## config.mk

```make
export PLATFORM = asap7
export DESIGN_NAME = alu_multicycle
export DESIGN_NICKNAME = d
export VERILOG_FILES = /design/src/rtl/alu_multicycle.sv
export SDC_FILE = /design/constraint.sdc
export NUM_CORES = 1
export LEC_CHECK = 0
export BUFFER_PORTS_ARGS = -buffer_cell BUFx2_ASAP7_75t_R
export CAP_MARGIN = 25
export CORE_ASPECT_RATIO = 1.1
export CORE_UTILIZATION = 63
export CORNER = BC
export DETAILED_ROUTE_END_ITERATION = 10
export PLACE_DENSITY = 0.83
export SETUP_SLACK_MARGIN = 15.0
export SYNTH_ARGS = -nofsm -noshare
export SYNTH_HDL_FRONTEND = slang
export SYNTH_SLANG_ARGS = --single-unit
```

## constraint.sdc

```tcl
# times in ps, capacitances in fF
create_clock -name clk -period 557 [get_ports clk]
set_clock_uncertainty 5 [all_clocks]
set_input_delay 111.4 -clock clk [delete_from_list [all_inputs] [get_ports clk]]
set_output_delay 111.4 -clock clk [all_outputs]
set_load 0.5 [all_outputs]
```

## src/rtl/alu_multicycle.sv

```systemverilog
// Multi-cycle 32-bit ALU with a valid/ready request side and a held result side.
// Shifts can run one bit per cycle (SERIAL_SHIFT=1) or finish in one cycle like the other ops.
module alu_multicycle #(
    parameter int SERIAL_SHIFT = 1
) (
    input  logic        clk,
    input  logic        rst_n,
    input  logic        in_valid,
    output logic        in_ready,
    input  logic [3:0]  alu_control,
    input  logic [31:0] op_a,
    input  logic [31:0] op_b,
    output logic        out_valid,
    input  logic        out_ready,
    output logic [31:0] result,
    output logic        zero,
    output logic        illegal
);

    typedef enum logic [1:0] {S_IDLE, S_SHIFT, S_DONE} state_e;

    typedef enum logic [3:0] {
        OP_AND  = 4'h0, OP_OR  = 4'h1, OP_ADD  = 4'h2, OP_SLL = 4'h3, OP_SUB = 4'h4,
        OP_SRL  = 4'h5, OP_SLTU = 4'h6, OP_XOR = 4'h7, OP_SLT = 4'h8, OP_SRA = 4'h9
    } op_e;

    state_e      r_state;
    logic [3:0]  r_op;
    logic [31:0] r_work;
    logic [4:0]  r_count;
    logic [31:0] r_result;
    logic        r_zero;
    logic        r_illegal;

    logic [31:0] w_alu;
    logic        w_illegal;
    logic [4:0]  w_shamt;
    logic        w_is_shift;
    logic        w_go_serial;
    logic [31:0] w_step;

    always_comb begin
        w_shamt   = op_b[4:0];
        w_alu     = '0;
        w_illegal = 1'b0;
        case (alu_control)
            OP_AND:  w_alu = op_a & op_b;
            OP_OR:   w_alu = op_a | op_b;
            OP_ADD:  w_alu = op_a + op_b;
            OP_SLL:  w_alu = op_a << w_shamt;
            OP_SUB:  w_alu = op_a - op_b;
            OP_SRL:  w_alu = op_a >> w_shamt;
            OP_SLTU: w_alu = {31'b0, op_a < op_b};
            OP_XOR:  w_alu = op_a ^ op_b;
            OP_SLT:  w_alu = {31'b0, $signed(op_a) < $signed(op_b)};
            OP_SRA:  w_alu = $unsigned($signed(op_a) >>> w_shamt);
            default: w_illegal = 1'b1;
        endcase
        w_is_shift  = (alu_control == OP_SLL) || (alu_control == OP_SRL) || (alu_control == OP_SRA);
        // Zero-amount shifts take the single-cycle path so count never starts at 0.
        w_go_serial = (SERIAL_SHIFT != 0) && w_is_shift && (w_shamt != 5'd0);
    end

    always_comb begin
        case (r_op)
            OP_SLL:  w_step = {r_work[30:0], 1'b0};
            OP_SRA:  w_step = {r_work[31], r_work[31:1]};
            default: w_step = {1'b0, r_work[31:1]};
        endcase
    end

    always_ff @(posedge clk or negedge rst_n) begin
        if (!rst_n) begin
            r_state   <= S_IDLE;
            r_op      <= '0;
            r_work    <= '0;
            r_count   <= '0;
            r_result  <= '0;
            r_zero    <= 1'b0;
            r_illegal <= 1'b0;
        end else begin
            case (r_state)
                S_IDLE: begin
                    if (in_valid) begin
                        if (w_go_serial) begin
                            r_op    <= alu_control;
                            r_work  <= op_a;
                            r_count <= w_shamt;
                            r_state <= S_SHIFT;
                        end else begin
                            r_result  <= w_alu;
                            r_zero    <= (w_alu == '0);
                            r_illegal <= w_illegal;
                            r_state   <= S_DONE;
                        end
                    end
                end
                S_SHIFT: begin
                    r_work  <= w_step;
                    r_count <= r_count - 5'd1;
                    if (r_count == 5'd1) begin
                        r_result  <= w_step;
                        r_zero    <= (w_step == '0);
                        r_illegal <= 1'b0;
                        r_state   <= S_DONE;
                    end
                end
                S_DONE: begin
                    if (out_ready) begin
                        r_state <= S_IDLE;
                    end
                end
                default: r_state <= S_IDLE;
            endcase
        end
    end

    assign in_ready  = (r_state == S_IDLE);
    assign out_valid = (r_state == S_DONE);
    assign result    = r_result;
    assign zero      = r_zero;
    assign illegal   = r_illegal;

endmodule

```

==> results of run 1 <==
==> routing by layer <==
layer	vias up	share of wire, %	wire length, µm	global-route usage [%]
M7	-	0.18	13	0.309
M6	6	0.31	23	0
M5	33	8.1	601	9.69
M4	484	20	1450	7.77
M3	2676	47	3480	39.6
M2	11200	25	1850	40.3
M1	7327	-	-	-
==> through the flow <==
step	util [%]	setup slack [ps]	total power [mW]	hold slack, ps	area, µm²
2_1_floorplan	-	39.7	1.37	31.9	226
3_3_place_gp	65.6	25.6	1.55	33.3	228
3_5_place_dp	65.6	19.5	1.57	34.0	228
4_1_cts	66.3	69.0	1.74	34.2	230
5_1_grt	66.4	58.6	1.80	35.0	231
6_report	66.4	60.9	1.76	34.0	231
==> synth_stat cells (16+ instances only) <==
library cell	n	area, µm²
AO221x1	45	6.56
AO32x1	29	3.38
OA21x2	132	13.5
AND5x1	16	1.87
INVx1	143	6.25
AOI221x1	16	3.27
OA211x2	117	13.6
MAJx2	57	7.48
DFFASRHQNx1	77	29.2
BUFx2	158	11.5
AO21x1	248	21.7
AOI211x1	24	4.20
OR4x1	17	1.74
XNOR2x2	49	7.86
AO22x1	34	4.46
XOR2x2	26	4.17
OAI21x1	49	5.72
OR2x2	55	4.81
AND3x1	68	5.95
OR3x1	67	5.86
AOI21x1	62	7.23
NAND2x1	133	11.6
AND2x2	143	12.5
NOR2x1	64	5.60
AND4x1	29	2.96
==> power by group <==
group          internal [mW]  total, mW  switching (mW)
clock network         0.0995      0.172          0.0725
logic                  0.537       1.11           0.570
registers              0.366      0.479           0.113
total                   1.00       1.76           0.755
==> cells by family after synthesis <==
kind of cell,count (synthesis)
buffers and inverters,321
flip-flops,77
AO/OA/AOI/OAI,841
adder cells (fa/ha/maj),60
AND/OR/NAND/NOR,602
other,1
XOR/XNOR,75
==> critical path: cells and delay by family <==
kind	cells	cell delay (ps)
compound gates	9	180
buf+inv	1	25
xor+xnor	1	29
fa+ha+maj	4	83
simple gates	4	91
==> cell type report <==
type,count,area (µm²)
flip-flops and latches,77,29.2
clock inverters,1,0.0729
clock buffers,15,2.14
tie cells,77,3.37
inverters,146,6.46
repair buffers,149,11.8
well taps,144,4.20
fillers,1957,117
multi-input cells,1578,173
==> cells in the final DEF (no fill, tap or decap), drive strengths merged, types with 55 or more instances in the layout <==
cell	netlist	routed
MAJ	57	57
NAND2	133	133
AOI21	62	62
INV	146	147
NOR2	64	64
OR2	55	55
OA21	132	132
OA211	117	117
OR3	68	68
TIEHI	1	77
AO21	248	248
DFFASRHQN	77	77
AND2	144	144
BUF	175	164
AND3	68	68
==> path summary, 6_finish.rpt <==
check	slack, ps	endpoint	cells past startpoint
setup / recovery	61	zero$_DFFE_PN0P_	19
hold / removal	34	illegal$_DFFE_PN0P_	1
setup reg to reg	227	zero$_DFFE_PN0P_	11
hold reg to reg	34	illegal$_DFFE_PN0P_	1
max in group asynchronous	383	r_work[27]$_DFFE_PN0P_	2
min in group asynchronous	71	result[24]$_DFFE_PN0P_	1
==> sequential cells by signal (all words and copies together), names as in the netlist <==
signal / count
illegal: 1
r_op: 4
zero: 1
result: 32
r_count: 5
r_state: 2
r_work: 32
==> impl_metrics.json, run 1 <==
{
  "status": "completed",
  "clock_latency_ps": 49,
  "power.density_mw_per_mm2": 7620,
  "wl_um": 7420,
  "r2r-start": "r_state[0]$_DFFE_PN0P_",
  "ioPinCount": 108,
  "clk_path_buf_depth": 2,
  "crit_fanout": 12,
  "drt-initial-drc-count": 817,
  "seq_area_frac_synth_pct": 13.1,
  "die_y_um": 21.7,
  "wl_per_cell_um": 3.39,
  "synth_warnings": 1,
  "grt_use_total_pct": 19.9,
  "synth_xor_area_share_pct": 5.41,
  "grt_setup_unrepaired": "no",
  "holdCritStartpoint": "illegal$_DFFE_PN0P_",
  "synth_fa_ha_area_share_pct": 3.64,
  "htree_levels": 3,
  "dr_total_vias": 21700,
  "globalRoute.totalOverflow": 0,
  "coreArea_um2": 347,
  "synth-simple-area-share_pct": 24.4,
  "synthFlopType": "DFFASRHQNx1",
  "setup_tns_ps": 0,
  "maxCapViolations": 0,
  "maxSlewViolCount": 0,
  "critical_path_class": "input pin to flop",
  "synthArstFlopShare_pct": 100,
  "min_period_ps": 496,
  "initial_core_util_pct": 64.0,
  "dp.cells": 2170,
  "drive_above_1_share_pct": 39.7,
  "synth_comb_area_leader": "compound AO/OA/AOI/OAI gates",
  "crit_slowest_cell": "AO21x1",
  "post-route-drc-count": 0,
  "postCtsHoldBufs": 0,
  "max_stage_delay_ps": 30,
  "post-dp-hpwl_um": 5860,
  "instances_no_fill": 2187,
  "via_per_inst": 9.91,
  "cts_tree": "built",
  "io_buffers": 107,
  "arrival_ps": 526,
  "synthCells": 1977,
  "worstSetupEndpointType": "flop",
  "grt_max_degree": 65,
  "hold_path_class": "flop to flop",
  "n_antenna_cell": 0,
  "fp.dieW_um": 19.9,
  "grt_pass1_wl_um": 10600,
  "synth-seq-cells": 77,
  "ant_nets": 0,
  "syn-cell-area_um2": 222,
  "avgSynthCellArea_um2": 0.113,
  "routabilityCongestion": 0.767,
  "worstSetupStartpointType": "input pin",
  "hold_violations": 0,
  "ys_types": 48,
  "area_growth_pct": 3.67,
  "cts_setup_buffers": 0,
  "tightestPinTransition_ps": 213,
  "grt_pass1_vias": 18600,
  "leakagePower_nw": 140,
  "required_ps": 587,
  "slew_headroom_pct": 33.4,
  "dr.pass1.iters": 5,
  "dieArea_um2": 432,
  "min_period_over_period_pct": 89.1,
  "clock-sinks": 77,
  "setup_viol": 0,
  "root_buffer": "BUFx4",
  "cts_resized": 0,
  "max_freq_ghz": 2.02,
  "fp-row-count": 72,
  "crit_chain": "BUFx2, XOR2x2, AO211x2, AO31x2, AOI221x1, OAI21x1, AO21x1, AO21x1, MAJx2, MAJx2, MAJx2, FAx1, OR4x1, AO21x1, AND4x1, OA21x2, AND5x1, AND4x1, AO32x2",
  "cts_buffers": 9,
  "clk_pin_slew_ps": 19,
  "nets": 2113,
  "synth_compound_area_share_pct": 44.5,
  "crit_start": "op_a[4]",
  "irDropWorstVdd_v": 0.00313
}
Note: power is estimated with default switching activity, not from simulation.
==> inputs of run 2 (changes only) <==
- PLACE_DENSITY: 0.83 -> not set
- PLACE_DENSITY_LB_ADDON: not set -> 0.15
==> impl_metrics.json, run 2 (synthesis results as in run 1) <==
{
  "fp.dieW_um": 19.9,
  "final_common_cell": "AO21x1",
  "die_y_um": 21.7,
  "n_antenna_cell": 0,
  "power.density_mw_per_mm2": 7560,
  "io_buffers": 107,
  "slew_headroom_pct": 35.6,
  "grt_pass1_wl_um": 10700,
  "tightestPinTransition_ps": 206,
  "r2r_setup_slack_ps": 213,
  "irDropWorstVdd_v": 0.00298,
  "htree_levels": 3,
  "n_fill_cell": 2065,
  "max_stage_delay_ps": 30,
  "min_period_ps": 487,
  "max_freq_ghz": 2.05,
  "grt_use_total_pct": 20.2,
  "grt_pass1_vias": 18100,
  "grt_max_degree": 60,
  "r2r_cells": 11,
  "drt-initial-drc-count": 792,
  "dr_total_vias": 21200,
  "post-route-drc-count": 0,
  "seq_area_um2": 29.2,
  "root_buffer": "BUFx4",
  "nets": 2119,
  "area_growth_pct": 3.77,
  "initial_core_util_pct": 64.0,
  "worstSetupStartpointType": "input pin",
  "wl_per_cell_um": 3.41,
  "crit_fanout": 9,
  "crit_chain": "BUFx2, XOR2x2, AO211x2, AO31x2, AOI221x1, OAI21x1, AO21x1, AO21x1, MAJx2, MAJx2, MAJx2, FAx1, OR4x1, AO21x1, AND4x1, OA21x2, AND5x1, AND4x1, AO32x2",
  "clock-sinks": 77,
  "hold_violations": 0,
  "min_period_over_period_pct": 87.4,
  "hold_path_class": "flop to flop",
  "finalWorstSetupSlack_ps": 70.1,
  "cts_tree": "built",
  "dieArea_um2": 432,
  "drive_above_1_share_pct": 39.9,
  "coreArea_um2": 347,
  "required_ps": 587,
  "fp-row-count": 72,
  "cts_buffers": 9,
  "setup_tns_ps": 0,
  "holdCritStartpoint": "illegal$_DFFE_PN0P_",
  "critical_path_class": "input pin to flop",
  "ant_nets": 0,
  "dp.cells": 2176,
  "maxSlewViolCount": 0,
  "wl_um": 7480,
  "via_per_inst": 9.69,
  "status": "completed",
  "instances_no_fill": 2193,
  "multi_input_comb_area_um2": 173,
  "worstSetupEndpointType": "flop",
  "setup_viol": 0,
  "clk_path_buf_depth": 2,
  "layout_common_cells": "AO21x1 (248), INVx1 (143), AND2x2 (143)",
  "cts_setup_buffers": 0,
  "hold_path_depth": 1,
  "clock_latency_ps": 50,
  "clk_pin_slew_ps": 19,
  "reg2reg_to": "zero$_DFFE_PN0P_",
  "grt_setup_unrepaired": "no",
  "globalRoute.totalOverflow": 0,
  "place_ws_ps": 25.3,
  "leakagePower_nw": 141,
  "cts_resized": 0,
  "routabilityCongestion": 0.708,
  "crit_slowest_cell": "XOR2x2",
  "post-dp-hpwl_um": 6010,
  "ioPinCount": 108,
  "maxCapViolations": 0,
  "dr.pass1.iters": 5,
  "arrival_ps": 517,
  "holdPathEnd": "illegal$_DFFE_PN0P_",
  "r2r-start": "r_state[0]$_DFFE_PN0P_",
  "postCtsHoldBufs": 0
}
==> run 2: cell types whose count changed in the layout (fill, tap and decap cells not counted) <==
| cell | before | now |
|---|---|---|
| BUFx2 | 106 | 107 |
| BUFx3 | 39 | 45 |
| INVx4 | 1 | 2 |
| BUFx12 | 3 | 1 |
==> run 2: stage by stage <==
stage               cell area [µm²]  util (%)  power, mW  hold WS, ps
finish                          231      66.4       1.74         33.7
detailed placement              229      65.8       1.57         33.3
floorplan                       226         -       1.37         31.9
global route                    231      66.4       1.79         35.2
global placement                229      65.8       1.56         33.1
CTS                             231      66.3       1.72         33.5
==> run 2: how the worst max path moves through the flow <==
| stage | cells past startpoint | from | endpoint |
|---|---|---|---|
| global placement | 19 | op_a[3] | zero$_DFFE_PN0P_ |
| finish | 19 | op_a[3] | zero$_DFFE_PN0P_ |
| global route | 19 | op_a[3] | zero$_DFFE_PN0P_ |
| floorplan | 20 | op_b[0] | zero$_DFFE_PN0P_ |
| CTS | 19 | op_a[3] | zero$_DFFE_PN0P_ |
| detailed placement | 19 | op_a[3] | zero$_DFFE_PN0P_ |
==> run 2: final cells by class <==
cell class | count | share of cell area, %
well taps | 144 | 1.82
inverters | 146 | 2.80
repair buffers | 155 | 5.36
clock inverters | 2 | 0.0695
tie cells | 77 | 1.46
multi-input cells | 1578 | 75.1
clock buffers | 14 | 0.758
flip-flops and latches | 77 | 12.6
==> run 2: critical path: cells and delay by family <==
family                   cells  cell delay (ps)
adder cells (fa/ha/maj)      4               81
AND/OR/NAND/NOR              4               90
AO/OA/AOI/OAI                9              179
buffers and inverters        1               21
XOR/XNOR                     1               30
==> run 2: routing by layer <==
layer / part of all wire [%] / wire [µm] / global-route usage (%)
M2: 27 / 2020 / 40.7
M3: 49 / 3660 / 41.8
M4: 17 / 1290 / 7.55
M5: 6.3 / 470 / 8.18
M6: 0.19 / 14 / 0.133
M7: 0.33 / 25 / 0.566
==> run 2: report_power, final <==
part / leakage (nW) / total (mW) / switching (mW) / internal [mW]
sequential: 9.03 / 0.479 / 0.113 / 0.366
combinational: 130 / 1.11 / 0.570 / 0.541
clock: 1.53 / 0.154 / 0.0756 / 0.0788
total: 141 / 1.74 / 0.758 / 0.986
==> inputs of run 3 (changes only) <==
- CELL_PAD_IN_SITES_DETAIL_PLACEMENT: not set -> 0
- CELL_PAD_IN_SITES_GLOBAL_PLACEMENT: not set -> 2
- CORE_ASPECT_RATIO: 1.1 -> not set
- CORE_UTILIZATION: 63 -> 40
==> impl_metrics.json, run 3 (synthesis results as in run 1) <==
{
  "setup_tns_ps": 0,
  "wl_per_cell_um": 4.01,
  "status": "completed",
  "ioPinCount": 108,
  "grt_setup_unrepaired": "no",
  "routabilityCongestion": 0.684,
  "irDropWorstVdd_v": 0.00304,
  "clock_latency_ps": 42,
  "leakagePower_nw": 143,
  "fp.dieW_um": 25.6,
  "drive_above_1_share_pct": 40.4,
  "cts_tree": "built",
  "htree_levels": 3,
  "critical_path_class": "input pin to flop",
  "io_buffers": 107,
  "post-route-drc-count": 0,
  "pwr-share-seq_pct": 26.7,
  "r2r_cells": 11,
  "min_period_over_period_pct": 88.2,
  "dr.pass1.iters": 4,
  "n_fill_cell": 3047,
  "required_ps": 579,
  "tightestPinTransition_ps": 220,
  "max_freq_ghz": 2.03,
  "grt_use_total_pct": 15.9,
  "die_y_um": 25.6,
  "clk_pin_slew_ps": 12,
  "grt_pass1_vias": 17700,
  "setup_viol": 0,
  "via_per_inst": 9.70,
  "arrival_ps": 514,
  "worstSetupEndpointType": "flop",
  "dr_total_vias": 21700,
  "area_growth_pct": 5.30,
  "cts_setup_buffers": 0,
  "combinationalPowerShare_pct": 62.8,
  "clk_path_buf_depth": 2,
  "hold_path_class": "flop to flop",
  "globalRoute.totalOverflow": 0,
  "clkPwrFrac_pct": 10.5,
  "internal_power_mw": 1.02,
  "p_switching_mw": 0.779,
  "nets": 2137,
  "post-dp-hpwl_um": 7300,
  "slew_headroom_pct": 31.3,
  "crit_fanout": 10,
  "n_antenna_cell": 0,
  "hold_path_depth": 1,
  "fp-row-count": 87,
  "min_period_ps": 492,
  "wl_um": 8990,
  "switching_share_pct": 43.2,
  "dpl-instance-area_um2": 232,
  "cts_buffers": 9,
  "maxCapViolations": 0,
  "dieArea_um2": 654,
  "cts_resized": 0,
  "coreArea_um2": 553,
  "grt_pass1_wl_um": 12200,
  "maxSlewViolCount": 0,
  "layout_common_cells": "AO21x1 (248), INVx1 (143), AND2x2 (143)",
  "drt-initial-drc-count": 739,
  "postCtsHoldBufs": 0,
  "root_buffer": "BUFx8",
  "holdWs_ps": 34.3,
  "hold_violations": 0,
  "grt_max_degree": 60,
  "final_common_cell": "AO21x1",
  "clock-sinks": 77,
  "worstSetupStartpointType": "input pin",
  "power.density_mw_per_mm2": 7690,
  "ant_nets": 0,
  "initial_core_util_pct": 40.2,
  "postLayoutCellArea_um2": 234
}
## run 3: changes by cell type in the layout (fill, tap and decap cells not counted), sizes merged
cell / before / now
BUF: 169 / 187
## run 3: final timing paths
check / slack [ps] / endpoint / startpoint
min: 34 / result[23]$_DFFE_PN0P_ / result[23]$_DFFE_PN0P_
max: 65 / zero$_DFFE_PN0P_ / op_a[7]
max in group asynchronous: 367 / result[9]$_DFFE_PN0P_ / rst_n
min in group asynchronous: 91 / result[15]$_DFFE_PN0P_ / rst_n
max reg2reg: 212 / zero$_DFFE_PN0P_ / r_state[0]$_DFFE_PN0P_
min reg2reg: 34 / result[23]$_DFFE_PN0P_ / result[23]$_DFFE_PN0P_
## run 3: stage by stage
stage | worst slack, ps | power, mW | instances | util, %
6_report | 65.5 | 1.80 | 2241 | 42.3
5_1_grt | 60.3 | 1.85 | 2241 | 42.3
4_1_cts | 71.2 | 1.79 | 2241 | 42.3
3_5_place_dp | 28.3 | 1.60 | 2225 | 41.9
3_3_place_gp | 33.3 | 1.60 | 2224 | 41.8
2_1_floorplan | 39.7 | 1.37 | 2053 | -
## run 3: power by group through the flow
stage	Clock [mW]	Combinational, mW	Sequential, mW
2_1_floorplan	0	0.916	0.456
6_report	0.190	1.13	0.481
5_1_grt	0.197	1.17	0.487
3_3_place_gp	0	1.11	0.484
3_5_place_dp	0	1.12	0.485
4_1_cts	0.190	1.12	0.480
## run 3: area by class of cell
class                           instances  area (µm²)  area share [%]
Multi-Input combinational cell       1578         173            74.0
Sequential cell                        77        29.2            12.5
Timing Repair Buffer                  173        14.3            6.10
Inverter                              146        6.46            2.76
Tap cell                              174        5.07            2.17
Tie cell                               77        3.37            1.44
Clock buffer                           14        2.36            1.01
Clock inverter                          2       0.160          0.0685
## run 3: per-layer routing
| layer | global-route usage [%] | routed length [µm] | part of all wire (%) | up-vias |
|---|---|---|---|---|
| M7 | 0 | 3 | 0.033 | - |
| M2 | 34.8 | 3110 | 35 | 12400 |
| M1 | - | - | - | 7375 |
| M3 | 34.1 | 4530 | 50 | 1721 |
| M6 | 0 | 6 | 0.067 | 2 |
| M4 | 4.83 | 1070 | 12 | 220 |
| M5 | 3.27 | 276 | 3.1 | 10 |
## run 3: worst max-delay path, cell delays in order
cell and delay (ps):
BUFx2 21, XNOR2x2 36, NAND2x1 13, OR2x2 19, AOI221x1 19, OAI21x1 17
AO21x1 25, AO21x1 23, MAJx2 22, MAJx2 20, MAJx2 21, FAx1 15
OR4x1 18, AO21x1 13, AND4x1 23, OA21x2 19, AND5x1 30, AND4x1 22
AO32x2 20
